`src/rtl/sinc3_bitstream_decimator_if.sv`:
```
// sinc3_bitstream_decimator_if: bitstream input and decimated sample output bundle
interface sinc3_bitstream_decimator_if #(
  parameter int out_bw = 16
);
  logic                     bit_in;
  logic                     bit_en;
  logic signed [out_bw-1:0] sample;
  logic                     sample_valid;
  modport master (output bit_in, bit_en, input sample, sample_valid);
  modport slave  (input bit_in, bit_en, output sample, sample_valid);
endinterface

```
`src/rtl/sinc3_bitstream_decimator.sv`:
```
// sinc3_bitstream_decimator: 3rd-order CIC decimator turning a 1-bit sigma-delta stream into signed samples
module sinc3_bitstream_decimator #(
  parameter int decim_log2 = 5,
  parameter int out_bw     = 16
) (
  input logic clk,
  input logic rst,
  sinc3_bitstream_decimator_if.slave s
);
  localparam int W = 3 * decim_log2 + 2;
  logic signed [W-1:0]      r_i1, r_i2, r_i3, r_d1, r_d2, r_d3;
  logic signed [W-1:0]      w_x, w_c1, w_c2, w_c3;
  logic [decim_log2-1:0]    r_cnt;
  logic                     r_dump;
  logic [1:0]               r_warm;
  logic signed [out_bw-1:0] r_sample;
  logic                     r_valid;
  // bit 1 -> +1, bit 0 -> -1 (all ones)
  assign w_x  = {{(W-1){~s.bit_in}}, 1'b1};
  assign w_c1 = r_i3 - r_d1;
  assign w_c2 = w_c1 - r_d2;
  assign w_c3 = w_c2 - r_d3;
  assign s.sample       = r_sample;
  assign s.sample_valid = r_valid;
  always_ff @(posedge clk) begin
    if (rst) begin
      r_i1     <= '0;
      r_i2     <= '0;
      r_i3     <= '0;
      r_d1     <= '0;
      r_d2     <= '0;
      r_d3     <= '0;
      r_cnt    <= '0;
      r_dump   <= 1'b0;
      r_warm   <= '0;
      r_sample <= '0;
      r_valid  <= 1'b0;
    end else begin
      r_valid <= 1'b0;
      r_dump  <= s.bit_en && (r_cnt == '1);
      if (s.bit_en) begin
        r_i1  <= r_i1 + w_x;
        r_i2  <= r_i2 + r_i1;
        r_i3  <= r_i3 + r_i2;
        r_cnt <= r_cnt + 1'b1;
      end
      // first three dumps only prime the comb delays
      if (r_dump) begin
        r_d1 <= r_i3;
        r_d2 <= w_c1;
        r_d3 <= w_c2;
        if (r_warm == 2'd3) begin
          r_sample <= out_bw'(w_c3 >>> (W - out_bw));
          r_valid  <= 1'b1;
        end else begin
          r_warm <= r_warm + 1'b1;
        end
      end
    end
  end
endmodule
```
`src/flat_wrapper.sv`:
```
// flat-port wrapper written by rule: the top's interface ports become plain ports
module sinc3_bitstream_decimator_flat 
#(
  parameter int decim_log2 = 5,
  parameter int out_bw     = 16
)
  (clk, rst, s_bit_in, s_bit_en, s_sample, s_sample_valid);
  sinc3_bitstream_decimator_if #(.out_bw(out_bw)) s_i ();
  input logic clk;
  input logic rst;
  input wire logic [$bits(s_i.bit_in)-1:0] s_bit_in;
  input wire logic [$bits(s_i.bit_en)-1:0] s_bit_en;
  output wire logic [$bits(s_i.sample)-1:0] s_sample;
  output wire logic [$bits(s_i.sample_valid)-1:0] s_sample_valid;
  assign s_i.bit_in = s_bit_in;
  assign s_i.bit_en = s_bit_en;
  assign s_sample = s_i.sample;
  assign s_sample_valid = s_i.sample_valid;
  sinc3_bitstream_decimator #(.decim_log2(decim_log2), .out_bw(out_bw)) u_core (.clk(clk), .rst(rst), .s(s_i));
endmodule
```
`config.mk`:
```
export PLATFORM = ihp-sg13g2
export DESIGN_NAME = sinc3_bitstream_decimator_flat
export DESIGN_NICKNAME = d
export VERILOG_FILES = /design/src/rtl/sinc3_bitstream_decimator_if.sv /design/src/rtl/sinc3_bitstream_decimator.sv /design/src/flat_wrapper.sv
export SDC_FILE = /design/constraint.sdc
export NUM_CORES = 1
export LEC_CHECK = 0
export BUFFER_PORTS_ARGS = -buffer_cell sg13g2_buf_4
export CORE_ASPECT_RATIO = 1.4
export CORE_MARGIN = 20
export CORE_UTILIZATION = 64
export DETAILED_ROUTE_END_ITERATION = 6
export GPL_TIMING_DRIVEN = 0
export MAX_ROUTING_LAYER = Metal4
export PLACE_DENSITY = 0.83
export SLEW_MARGIN = 30
export SYNTH_ARGS = -nofsm -noshare
export SYNTH_HDL_FRONTEND = slang
export SYNTH_SLANG_ARGS = --single-unit
```
`constraint.sdc`:
```
create_clock -name clk -period 3.5 [get_ports clk]
set_input_delay 0.7 -clock clk [delete_from_list [all_inputs] [get_ports clk]]
set_output_delay 0.7 -clock clk [all_outputs]
set_load 0.03 [all_outputs]
```
== Word level (Yosys, flattened, before mapping) ==
Index checks and enable logic that the tools add are counted.
Operators by class
  reduce and logical (&&, ||, !) cells: 4
  bitwise operators: 3
  mux-type cells: 1
  equality and inequality tests: 2
  add/sub/neg operators: 8
Operators with widths (count)
  $sub A17 B17 Y17: 3
  $add A17 B17 Y17: 2
  $add A17 B2 Y17: 1
  $add A5 B1 Y5 const B: 1
  $eq A5 B5 Y1 const B: 1
  $reduce_and A2 Y1: 2
  $not A1 Y1: 3
  $add A2 B1 Y2 const B: 1
  $eq A2 B2 Y1 const B: 1
  $reduce_or A2 Y1: 1
  $logic_and A1 B1 Y1: 1
  $mux W1: 1
Storage, ports and cells
  output and inout bits: 17
  register bits after elaboration: 127

== Depth between registers and ports, before layout ==
Gate-level depths: netlist of run 1.
  word-level depth: 3
  depth in mapped cells: 28

== Worst setup path before layout of run 1 ==
Ideal clock, no wire load.
  path kind: register to register
  from: register u_core.r_i3[0]
  to: register u_core.r_sample[15], in the netlist u_core.s.sample[15]
  period minus slack after synthesis: 3.263 ns
  path slack: 0.237 ns
  cell stages (with the launch flop): 28
  arrival: 3.143 ns
  path through: dfrbpq_1 buf_8 nand2b_1 a221oi_1 buf_2 or4_1 nand4_1 buf_2 a221oi_1 buf_4 or3_2 buf_8 o21ai_1 a221oi_1 nor2_1 nor4_2 or3_1 buf_8 nand2_2 a221oi_1 and4_1 buf_4 a221oi_1 buf_2 a22oi_1 nand4_1 mux2_1 nand2_2
Between the ends
  word-level cells in the longest chain between the ends: 3
Ends and longest elaborated chain
  start, declared: line sinc3_bitstream_decimator.sv:11  | logic signed [W-1:0] r_i1, r_i2, r_i3, r_d1, r_d2, r_d3;
  start signal, assigned: line sinc3_bitstream_decimator.sv:44  | r_i3 <= r_i3 + r_i2;
  $sub A17 B17 Y17: line sinc3_bitstream_decimator.sv:20  | assign w_c1 = r_i3 - r_d1;
  $sub A17 B17 Y17: line sinc3_bitstream_decimator.sv:21  | assign w_c2 = w_c1 - r_d2;
  $sub A17 B17 Y17: line sinc3_bitstream_decimator.sv:22  | assign w_c3 = w_c2 - r_d3;
  end signal, assigned: line sinc3_bitstream_decimator.sv:53  | r_sample <= out_bw'(w_c3 >>> (W - out_bw));
  end, declared: line sinc3_bitstream_decimator.sv:16  | logic signed [out_bw-1:0] r_sample;
No other way between the ends.
A chain may end at the register's enable or synchronous reset.

== Worst setup path after layout of run 1 ==
  from: register u_core.r_d1[0]
  to: register u_core.r_sample[14], in the netlist u_core.s.sample[14]
Between the ends
  word-level cells in the longest chain between the ends: 3
Ends and longest elaborated chain
  start, declared: line sinc3_bitstream_decimator.sv:11
  start signal, assigned: line sinc3_bitstream_decimator.sv:49  | r_d1 <= r_i3;
  $sub A17 B17 Y17: line sinc3_bitstream_decimator.sv:20
  $sub A17 B17 Y17: line sinc3_bitstream_decimator.sv:21
  $sub A17 B17 Y17: line sinc3_bitstream_decimator.sv:22
No other way between the ends.

==> key figures, run 1 <==
Pwr
  – P per Cell Area: just over 200 mW/mm²
  – Leakage: 471 nW
  – Overall power: 4.45 mW
  – Peak supply drop: 0.00471 V

Logic synthesis
  – Ys Warns: 1
  – Flops & latches, synth: ~130
  – Top cells by area, synth: dfrbpq_1 (35%), xnor2_1 (9.0%), nor2_1 (7.4%)
  – Library cells used by synthesis: 38
  – Post-synthesis cell area: about 0.018 mm²
  – Sequential area share after synthesis: 0.346
  – Top-count cell post-synth: nor2_1
  – Main flop type after synthesis: dfrbpq_1
  – Synth Area per Inst: between 10 and 15 µm²
  – Synthesized instance count: between 1000 and 1500
  – Synth area leader: dfrbpq_1
  – Yosys top cell area share: 0.346
  – Synth top cells by count: nor2_1 (184), dfrbpq_1 (127), nand2_1 (120)

Routing
  – Vias post-DR: 10100
  – First-pass DRT Iterations: 5
  – Metal4 wire length: ~3600 µm
  – Remaining antenna violation count: 0
  – DRC: 0
  – Detailed Route WL: between 30000 and 40000 µm
  – Number of DRC markers in iteration 0: just under 800
  – WL Metal2: approximately 21000 µm
  – Routed wl Metal3: 12900 µm
  – Drt via density: ~6.0
  – DR WL/cell: roughly 22 µm

STA
  – F_max: between 0.2 and 0.3 GHz
  – Clock skew: 0.00598 ns
  – Least-Margin Pin Slew: between 0.3 and 0.4 ns
  – Tcrit/Tclk final: 1.04
  – Fin. max-slew vios: 0
  – Final Worst Setup Slack: -0.136 ns
  – Setup repair after global routing missed its margin: yes
  – Final setup fails: 3
  – Hold Vio Cnt, Final: 0
  – Max-fanout violation count: 1
  – Worst slew margin: 0.854
  – Fin crit period: approximately 3.6 ns

CTS
  – CTS clk-pin slew, worst paths: 0.02 ns
  – CTS Buf Count: 49
  – H-tree levels: 5
  – CTS max path bufs: 3
  – Clk sinks: roughly 130
  – Root buffer cell: buf_8
  – CTS tree: built
  – Hold_buf cts: 0
  – Clock Latency Late Sink: ~0.37 ns

Die
  – Die height: 238 µm
  – N_taps: 0
  – Row Count: between 50 and 60
  – Die area: approximately 0.043 mm²
  – # IOs: 21
  – Starting Density: 0.661
  – Core area: 0.0272 mm²
  – Die width: around 180 µm

Critical path
  – Worst Setup End Kind: register
  – Worst EP arrival: between 3 and 4 ns
  – WP data required: about 3.8 ns
  – CP Class: reg2reg
  – Setup slack, reg-to-reg: -0.14 ns
  – Crit-path max FO: 5
  – CP Launch Type: register

Layout
  – Synth-to-Final Area Change: 22.1%
  – Final net count: 1672
  – Post-Layout Inst Area: between 0.02 and 0.025 mm²
  – Fraction of layout cells with a size suffix above 1: 0.0828
  – Fill cells: about 1100
  – # diodes: 0
  – Core Util, Final: 0.807

Placement
  – Post-DP HPWL: about 26000 µm
  – Buffers on Ports: 18
  – GPL Wtd Cong: 0.566
  – Cell Area, Placed: a little under 0.02 mm²

Global route
  – Initial antenna violation count: 0
  – Largest net degree at the start of global routing: 17
  – First-pass GRT wire length: between 50000 and 60000 µm
  – Global-route usage over all layers: 0.156
  – Total grt overflow: 0
  – Vias in the first global route: 9200

Min path
  – Hold Crit Class: reg2reg

Run status
  – Failing checks: max-fanout violations, negative setup slack
  – Outcome: finished, violations left

Flow run
  – MaxCap Viol Count: 0
[cell type report]
| cell class | instances | area [µm²] | area share |
|---|---|---|---|
| multi-input combinational | 1024 | 10500 | 0.480 |
| sequential | 127 | 6230 | 0.284 |
| timing repair buffer | 172 | 1520 | 0.0690 |
| clock buffer | 49 | 1500 | 0.0685 |
| tie | 127 | 922 | 0.0420 |
| inverter | 51 | 279 | 0.0127 |
| clock inverter | 1 | 5.44 | 0.000248 |
| buffer | 116 | 971 | 0.0442 |
[per-stage QoR]
step / worst slack (ns) / instances / hold slack, ns / setup TNS (ns)
floorplan: 0.237 / 1451 / 0.270 / 0
global placement: -0.136 / 1469 / 0.280 / -0.340
detailed placement: -0.290 / 1519 / 0.282 / -0.912
CTS: 0.00414 / 1636 / 0.281 / 0
global route: -0.398 / 1667 / 0.308 / -1.83
finish: -0.136 / 1667 / 0.284 / -0.374
[where the power goes]
| part | internal [mW] | total, mW | switching (mW) |
|---|---|---|---|
| logic | 0.191 | 0.461 | 0.270 |
| clock network | 1.35 | 1.92 | 0.570 |
| registers | 2.05 | 2.06 | 0.0168 |
| total | 3.59 | 4.45 | 0.856 |
[cells by family after synthesis]
kind of cell,count (synthesis),share of synthesized area
other cells,1,0.000403
compound gates,235,0.132
simple gates,608,0.297
buf+inv,173,0.0749
xor+xnor,161,0.130
mux,20,0.0202
flops,127,0.346
[path summary, 6_finish.rpt]
path / start / to / cells past startpoint
setup / recovery: u_core.r_d1[0]$_SDFFE_PP0P_ / u_core.s.sample[14]$_SDFFE_PP0P_ / 25
hold / removal: u_core.r_cnt[4]$_SDFFE_PP0P_ / u_core.r_dump$_SDFF_PP0_ / 2
setup reg to reg: u_core.r_d1[0]$_SDFFE_PP0P_ / u_core.s.sample[14]$_SDFFE_PP0P_ / 25
hold reg to reg: u_core.r_cnt[4]$_SDFFE_PP0P_ / u_core.r_dump$_SDFF_PP0_ / 2
[what timing repair did]
item	CTS	global route
pin swaps	25	52
gates resized for setup	17	27
setup buffers	68	43
setup endpoints to repair	4	9
[placed cells by master, fill, tap and decap left out, types with 28 or more instances in the layout]
master / instances
xor2_1: 49
nand2b_1: 48
a21oi_1: 86
dfrbpq_1: 124
o21ai_1: 87
and2_1: 28
nor2_1: 181
buf_1: 235
nand2_1: 119
inv_1: 51
nand4_1: 28
nand3_1: 38
nor3_1: 34
tiehi: 127
xnor2_1: 112
buf_8: 40
[metal layers]
metal / track usage / share of wire / vias up
Metal4: 0.0127 / 0.098 / 0
Metal1: - / - / 5102
Metal5: - / 0 / -
Metal2: 0.318 / 0.56 / 4475
Metal3: 0.141 / 0.35 / 500
[worst max-delay path, cell delays in order, from the launching register on]
cell and delay [ns]:
dfrbpq_1 0.22, nor2b_2 0.16, buf_2 0.11, a21o_1 0.10, a21o_1 0.11, buf_2 0.09, a21o_1 0.14, and4_1 0.19
nor2_1 0.05, xnor2_1 0.13, buf_1 0.11, buf_2 0.09, o21ai_1 0.20, a221oi_1 0.14, or4_1 0.27, a221oi_1 0.20
buf_1 0.13, and2_1 0.12, or4_1 0.09, nand4_1 0.15, a221oi_1 0.18, buf_2 0.15, nor4_2 0.05, nor3_2 0.12
mux2_1 0.18, nand2_1 0.04
[flip-flops by register name, indices dropped and copies added (netlist names)]
name,count
u_core.r_dump,1
u_core.r_i1,17
u_core.r_cnt,5
u_core.r_i2,17
u_core.r_d3,17
u_core.s.sample_valid,1
u_core.r_warm,2
u_core.r_d2,17
u_core.s.sample,16
u_core.r_i3,17
u_core.r_d1,17
Note: power is estimated with default switching activity, not from simulation.
==> run 2, diff against run 1 <==
CORE_UTILIZATION = 65   (was 64)
CTS_BUF_LIST = sg13g2_buf_4   (was default)
PLACE_DENSITY = 0.84   (was 0.83)
==> run 2 against run 1 <==
  * The run still ends with max-fanout violations, negative setup slack unresolved
  * Maximum frequency is 3.6% lower
  * Flip-flop and latch count unchanged
  * First-iteration DRC count shrank 3.5%
  * Clock skew grew 0.0060 ns
  * Cell area is 2.7% lower
  * Setup slack lost 0.13 ns
  * Sequential power hardly changed
  * Critical path depth fell by 1
  * Global-route usage increased by 0.88 points
  * Critical endpoint unchanged
  * Largest cell class unchanged
==> key figures, run 2 (same netlist as run 1, synthesis figures left out) <==
Critical path
  – Crit-path max FO: 6 (was 5)
  – CP Launch Type: register (unchanged)
  – CP Class: reg2reg (unchanged)
  – WP data required: 3.76 ns (was 3.75 ns)
  – Worst EP arrival: 4.03 ns (was 3.88 ns)
  – Worst Setup End Kind: register (unchanged)

Routing
  – DR WL/cell: 22.2 µm (was 22.4 µm)
  – Detailed Route WL: 37700 µm (was 37300 µm)
  – DRC: 0 (unchanged)
  – First-pass DRT Iterations: 5 (unchanged)
  – Vias post-DR: 10300 (was 10100)
  – Drt via density: 6.04 (about the same)
  – Number of DRC markers in iteration 0: 763 (was 791)
  – Remaining antenna violation count: 0 (unchanged)

CTS
  – Root buffer cell: buf_4 (was buf_8)
  – CTS max path bufs: 3 (unchanged)
  – H-tree levels: 5 (unchanged)
  – CTS Buf Count: 49 (unchanged)
  – CTS tree: built (unchanged)
  – CTS clk-pin slew, worst paths: 0.04 ns (was 0.02 ns)
  – Clk sinks: 127 (unchanged)
  – Clock Latency Late Sink: 0.38 ns (was 0.37 ns)

Global route
  – Initial antenna violation count: 0 (unchanged)
  – Vias in the first global route: 9405 (was 9200)
  – Global-route usage over all layers: 0.165 (was 0.156)
  – Largest net degree at the start of global routing: 17 (unchanged)
  – First-pass GRT wire length: 59300 µm (was 58200 µm)
  – Total grt overflow: 0 (unchanged)

Placement
  – Dpl ws: -0.286 ns (was -0.290 ns)
  – Buffers on Ports: 18 (unchanged)
  – GPL Wtd Cong: 0.590 (was 0.566)
  – Cell Area, Placed: 0.0195 mm² (unchanged)
  – Placed cells: 1519 (unchanged)
  – Post-DP HPWL: 25800 µm (was 25600 µm)

Pwr
  – Cell Int Power: 2.74 mW (was 3.59 mW)
  – Seq pwr share: 0.598 (was 0.464)
  – Clk pwr share: 0.269 (was 0.432)
  – Peak supply drop: 0.00416 V (was 0.00471 V)
  – Comb power frac: 0.133 (was 0.104)
  – Sw frac: 0.203 (was 0.193)
  – P per Cell Area: 161 mW/mm² (was 203 mW/mm²)
  – P_sw: 0.697 mW (was 0.856 mW)
  – Leakage: 463 nW (was 471 nW)

Layout
  – FF/Latch Area: 0.00623 mm² (about the same)
  – Area taken by multi-input logic gates: 0.0105 mm² (about the same)
  – Fraction of layout cells with a size suffix above 1: 0.0824 (was 0.0828)
  – Most common cell after layout, fill and taps aside: buf_1 (unchanged)
  – Fin cells: 1700 (was 1667)
  – # diodes: 0 (unchanged)
  – Post-Layout Inst Area: 0.0214 mm² (was 0.0220 mm²)
  – Core Util, Final: 0.790 (was 0.807)
  – Fill cells: 1212 (was 1138)
  – Final net count: 1705 (was 1672)
  – Synth-to-Final Area Change: 18.7% (was 22.1%)
  – Most frequent cells in the layout: buf_1 (267), nor2_1 (182), tiehi (127), dfrbpq_1 (123), nand2_1 (118) (was buf_1 (235), nor2_1 (181), tiehi (127), dfrbpq_1 (124), nand2_1 (119))

Die
  – # IOs: 21 (unchanged)
  – Starting Density: 0.666 (was 0.661)
  – Die height: 237 µm (was 238 µm)
  – Core area: 0.0270 mm² (was 0.0272 mm²)
  – Die area: 0.0428 mm² (was 0.0433 mm²)
  – Row Count: 51 (unchanged)
  – Die width: 181 µm (was 182 µm)
  – N_taps: 0 (unchanged)

STA
  – Max-fanout violation count: 1 (unchanged)
  – Final setup fails: 5 (was 3)
  – Hold Vio Cnt, Final: 0 (unchanged)
  – Fin. max-slew vios: 0 (unchanged)
  – Final Worst Setup Slack: -0.270 ns (was -0.136 ns)
  – Clock skew: 0.0120 ns (was 0.00598 ns)
  – Least-Margin Pin Slew: 0.372 ns (was 0.366 ns)
  – Fin crit period: 3.77 ns (was 3.64 ns)
  – Worst slew margin: 0.852 (was 0.854)
  – Setup repair after global routing missed its margin: yes (unchanged)
  – F_max: 0.265 GHz (was 0.275 GHz)
  – Tcrit/Tclk final: 1.08 (was 1.04)

Run status
  – Failing checks: max-fanout violations, negative setup slack (unchanged)
  – Outcome: finished, violations left (unchanged)

Flow run
  – MaxCap Viol Count: 0 (unchanged)

Min path
  – Hold Crit Class: reg2reg (unchanged)
[run 2: worst paths after layout]
path / startpoint / endpoint / slack (ns) / depth (start not counted)
max: u_core.r_i3[0]$_SDFFE_PP0P_ / u_core.s.sample[14]$_SDFFE_PP0P_ / -0.27 / 24
min: u_core.s.sample[9]$_SDFFE_PP0P_ / u_core.s.sample[9]$_SDFFE_PP0P_ / 0.30 / 2
max reg2reg: u_core.r_i3[0]$_SDFFE_PP0P_ / u_core.s.sample[14]$_SDFFE_PP0P_ / -0.27 / 24
min reg2reg: u_core.s.sample[9]$_SDFFE_PP0P_ / u_core.s.sample[9]$_SDFFE_PP0P_ / 0.30 / 2
[run 2: final cells by class]
cell class / count / share of cell area
Buffer: 116 / 0.0455
Clock buffer: 49 / 0.0333
Clock inverter: 1 / 0.000255
Inverter: 51 / 0.0131
Multi-Input combinational cell: 1024 / 0.493
Sequential cell: 127 / 0.292
Tie cell: 127 / 0.0432
Timing Repair Buffer: 205 / 0.0805
[run 2: power groups by stage]
stage / sequential [mW] / combinational [mW] / clock (mW)
floorplan: 2.07 / 0.333 / 0
global placement: 2.08 / 0.385 / 0
detailed placement: 2.08 / 0.414 / 0
CTS: 2.05 / 0.440 / 0.921
global route: 2.06 / 0.510 / 0.992
finish: 2.06 / 0.458 / 0.924
[run 2: routing by layer]
metal   vias up  global-route usage  wire [µm]
Metal5        -                   -          0
Metal4        0              0.0225       4340
Metal3      599               0.138      12800
Metal2     4507               0.343      20600
Metal1     5160                   -          -
[run 2: critical path: stages (launching register included)]
cell      delay (ns)
dfrbpq_1        0.18
buf_8           0.08
nor2b_2         0.11
a221oi_1        0.10
buf_4           0.11
o21ai_1         0.20
and2_2          0.17
xnor2_1         0.12
xnor2_1         0.17
xnor2_1         0.16
buf_1           0.11
o21ai_1         0.20
a221oi_1        0.15
buf_1           0.10
or4_1           0.25
a221oi_1        0.21
a21o_2          0.20
nand3_1         0.09
and4_1          0.13
buf_8           0.08
o21ai_1         0.26
nor4_1          0.14
nor3_2          0.11
mux2_1          0.18
nand2_1         0.04
[run 2: timing repair]
| item | 4_1_cts | 5_1_grt |
|---|---|---|
| gates resized for setup | 13 | 34 |
| hold buffers | 0 | 0 |
| endpoints found under the setup margin | 5 | 11 |
| setup buffers | 107 | 54 |
| pin swaps | 29 | 43 |
[run 2: stage by stage]
stage | setup TNS, ns | power [mW] | hold slack [ns]
floorplan | 0 | 2.41 | 0.270
global placement | -0.350 | 2.46 | 0.284
detailed placement | -0.923 | 2.49 | 0.288
CTS | -0.0157 | 3.42 | 0.298
global route | -3.10 | 3.56 | 0.321
finish | -1.07 | 3.44 | 0.301
==> run 3, diff against run 2 <==
ABC_AREA = 1   (was default)
CORE_UTILIZATION = 64   (was 65)
==> run 3 against run 2 <==
  * The run ends with max-fanout violations unresolved
  * Die area is 9.7% lower
  * Routed wire length is 25% lower
  * Sequential share of layout area is 5.8 points higher
  * Critical path depth stayed put
  * Global-route usage is 2.5 points lower
  * Highest routed layer unchanged
==> key figures, run 3 <==
Logic synthesis
  – Post-synthesis cell area: 0.0156 mm² (was 0.0180 mm²)
  – Synthesized instance count: 1178 (was 1325)
  – Multiplexer share of the synthesized area: 0 (was 0.0202)
  – Ys Warns: 1 (unchanged)
  – Flops & latches, synth: 127 (unchanged)
  – Sequential area share after synthesis: 0.399 (was 0.346)
  – Library cells used by synthesis: 31 (was 38)
  – Synth top cells by count: nand2_1 (222), o21ai_1 (144), a21oi_1 (139) (was nor2_1 (184), dfrbpq_1 (127), nand2_1 (120))
  – Main flop type after synthesis: dfrbpq_1 (unchanged)
  – Synth area leader: dfrbpq_1 (unchanged)
  – Yosys top cell area share: 0.399 (was 0.346)
  – Main combinational cell family by area after synthesis: simple AND/OR/NAND/NOR gates (unchanged)
  – Synth Area per Inst: 13.2 µm² (was 13.6 µm²)
  – Top cells by area, synth: dfrbpq_1 (40%), nand2_1 (10%), o21ai_1 (8.4%) (was dfrbpq_1 (35%), xnor2_1 (9.0%), nor2_1 (7.4%))
  – Post-synthesis simple-gate area fraction: 0.243 (was 0.297)
  – Post-synthesis compound-gate area fraction: 0.179 (was 0.132)
  – Top-count cell post-synth: nand2_1 (was nor2_1)
  – Post-synthesis xor/xnor area fraction: 0.101 (was 0.130)

Layout
  – # diodes: 0 (unchanged)
  – Final net count: 1417 (was 1705)
  – Fraction of layout cells with a size suffix above 1: 0.0970 (was 0.0824)
  – Core Util, Final: 0.745 (was 0.790)
  – Most common cell after layout, fill and taps aside: nand2_1 (was buf_1)
  – Post-Layout Inst Area: 0.0178 mm² (was 0.0214 mm²)
  – Area taken by multi-input logic gates: 0.00814 mm² (was 0.0105 mm²)
  – Fin cells: 1412 (was 1700)
  – Fill cells: 1154 (was 1212)
  – Most frequent cells in the layout: nand2_1 (222), o21ai_1 (144), a21oi_1 (139), dfrbpq_1 (127), tiehi (127) (was buf_1 (267), nor2_1 (182), tiehi (127), dfrbpq_1 (123), nand2_1 (118))
  – FF/Latch Area: 0.00622 mm² (was 0.00623 mm²)
  – Synth-to-Final Area Change: 14.0% (was 18.7%)

Critical path
  – CP Launch Type: input port (was register)
  – Worst Setup End Kind: register (unchanged)
  – WP data required: 3.73 ns (was 3.76 ns)
  – Worst EP arrival: 3.16 ns (was 4.03 ns)
  – CP Class: in2reg (was reg2reg)
  – Critical path's most frequent cell: nand2_1
  – Crit-path max FO: 8 (was 6)
  – CP delay by family, top: compound AO/OA/AOI/OAI gates (unchanged)
  – Worst path cell trace: buf_4 > inv_1 > nand2_1 > a21oi_1 > o21ai_1 > a21oi_1 > nand2_1 > o21ai_1 > nand2_1 > o21ai_1 > a21oi_1 > a21oi_1 > nand2_1 > o21ai_1 > nand2_1 > o21ai_1 > nand2_1 > o21ai_1 > nand2_1 > nand3_1 > nand2_1 > o21ai_1 > a21oi_1 > nor3_1 (was buf_8 > nor2b_2 > a221oi_1 > buf_4 > o21ai_1 > and2_2 > xnor2_1 > xnor2_1 > xnor2_1 > buf_1 > o21ai_1 > a221oi_1 > buf_1 > or4_1 > a221oi_1 > a21o_2 > nand3_1 > and4_1 > buf_8 > o21ai_1 > nor4_1 > nor3_2 > mux2_1 > nand2_1)
  – CP peak stage delay: 0.16 ns (was 0.26 ns)
  – CP bufs+invs: 2 (was 5)
  – Setup slack, reg-to-reg: 0.61 ns (was -0.27 ns)
  – Crit path max-delay cell type: a21oi_1 (was o21ai_1)

Die
  – Die width: 172 µm (was 181 µm)
  – Die area: 0.0386 mm² (was 0.0428 mm²)
  – # IOs: 21 (unchanged)
  – Die height: 225 µm (was 237 µm)
  – N_taps: 0 (unchanged)
  – Core area: 0.0239 mm² (was 0.0270 mm²)
  – Row Count: 48 (was 51)
  – Starting Density: 0.654 (was 0.666)

Min path
  – Hold Crit Class: reg2reg (unchanged)

Routing
  – Vias post-DR: 8022 (was 10300)
  – First-pass DRT Iterations: 4 (was 5)
  – Routed wl Metal3: 9420 µm (was 12800 µm)
  – DR WL/cell: 20.2 µm (was 22.2 µm)
  – Detailed Route WL: 28500 µm (was 37700 µm)
  – Drt via density: 5.68 (was 6.04)
  – Number of DRC markers in iteration 0: 457 (was 763)
  – Metal4 wire length: 1600 µm (was 4340 µm)
  – Remaining antenna violation count: 0 (unchanged)
  – WL Metal2: 17500 µm (was 20600 µm)
  – DRC: 0 (unchanged)

Flow run
  – MaxCap Viol Count: 0 (unchanged)

CTS
  – CTS max path bufs: 3 (unchanged)
  – Clk sinks: 127 (unchanged)
  – CTS Buf Count: 49 (unchanged)
  – Hold_buf cts: 0 (unchanged)
  – Clock Latency Late Sink: 0.38 ns (about the same)
  – CTS clk-pin slew, worst paths: 0.04 ns (about the same)
  – CTS tree: built (unchanged)
  – Root buffer cell: buf_4 (unchanged)
  – Post-CTS setup buffers: 0 (was 107)
  – Resized cells post-CTS: 0 (was 13)
  – H-tree levels: 5 (unchanged)

Placement
  – Placed cells: 1361 (was 1519)
  – Post-DP HPWL: 22700 µm (was 25800 µm)
  – Cell Area, Placed: 0.0171 mm² (was 0.0195 mm²)
  – Buffers on Ports: 18 (unchanged)
  – GPL Wtd Cong: 0.558 (was 0.590)

STA
  – Worst slew margin: 0.875 (was 0.852)
  – Max-fanout violation count: 1 (unchanged)
  – Setup tns final: 0 ns (was -1.07 ns)
  – Hold Vio Cnt, Final: 0 (unchanged)
  – Fin Hold WS: 0.302 ns (was 0.301 ns)
  – Fin crit period: 2.93 ns (was 3.77 ns)
  – F_max: 0.341 GHz (was 0.265 GHz)
  – Fin. max-slew vios: 0 (unchanged)
  – Setup repair after global routing missed its margin: no (was yes)
  – Clock skew: 0.0104 ns (was 0.0120 ns)
  – Tcrit/Tclk final: 0.837 (was 1.08)
  – Least-Margin Pin Slew: 0.314 ns (was 0.372 ns)
  – Final setup fails: 0 (was 5)

Global route
  – Global-route usage over all layers: 0.140 (was 0.165)
  – First-pass GRT wire length: 46200 µm (was 59300 µm)
  – Total grt overflow: 0 (unchanged)
  – Largest net degree at the start of global routing: 17 (unchanged)
  – Vias in the first global route: 7570 (was 9405)
  – Initial antenna violation count: 0 (unchanged)

Pwr
  – Leakage: 462 nW (was 463 nW)
  – Peak supply drop: 0.00248 V (was 0.00416 V)
  – P per Cell Area: 209 mW/mm² (was 161 mW/mm²)

Run status
  – Outcome: finished, violations left (unchanged)
  – Failing checks: max-fanout violations (was max-fanout violations, negative setup slack)
-- run 3: worst paths after layout --
| check | startpoint | to | cells after the start |
|---|---|---|---|
| worst min-delay path | u_core.r_cnt[4]$_SDFFE_PP0P_ | u_core.r_dump$_SDFF_PP0_ | 2 |
| worst max-delay path | s_bit_in | u_core.r_i1[15]$_SDFFE_PP0P_ | 24 |
| worst min register to register | u_core.r_cnt[4]$_SDFFE_PP0P_ | u_core.r_dump$_SDFF_PP0_ | 2 |
| worst max register to register | u_core.r_i3[1]$_SDFFE_PP0P_ | u_core.r_i3[16]$_SDFFE_PP0P_ | 23 |
-- run 3: kinds of logic (layout without fill, tap and decap cells) --
family | count (synthesis) | after routing
other cells | 1 | 127
compound gates | 301 | 301
buf+inv | 174 | 282
simple gates | 467 | 467
flops | 127 | 127
xor+xnor | 108 | 108
-- run 3: power by group --
group | switching [mW] | internal [mW]
logic | 0.447 | 0.293
clock network | 0.397 | 0.510
registers | 0.0379 | 2.03
total | 0.882 | 2.83
-- run 3: area by class of cell --
type	instances	area share
Buffer	54	0.0307
Clock buffer	49	0.0400
Clock inverter	1	0.000306
Inverter	120	0.0383
Multi-Input combinational cell	876	0.458
Sequential cell	127	0.350
Tie cell	127	0.0518
Timing Repair Buffer	58	0.0310
-- run 3: per-layer routing --
| metal | global-route usage | vias to the layer above | part of all wire |
|---|---|---|---|
| Metal1 | - | 4251 | - |
| Metal5 | - | - | 0 |
| Metal2 | 0.299 | 3530 | 0.61 |
| Metal4 | 0.00460 | 0 | 0.056 |
| Metal3 | 0.122 | 241 | 0.33 |
-- run 3: tightest hold or removal path, stage by stage, from the launching register on --
cell	delay, ns
dfrbpq_1	0.19
nand2_1	0.05
nor2_1	0.03
-- run 3: stage by stage --
step                      setup slack, ns  total power [mW]
after global routing                0.282              3.89
after global placement              0.328              2.78
after detailed placement            0.246              2.81
after floorplan                     0.761              2.68
final                               0.569              3.72
after CTS                           0.616              3.71
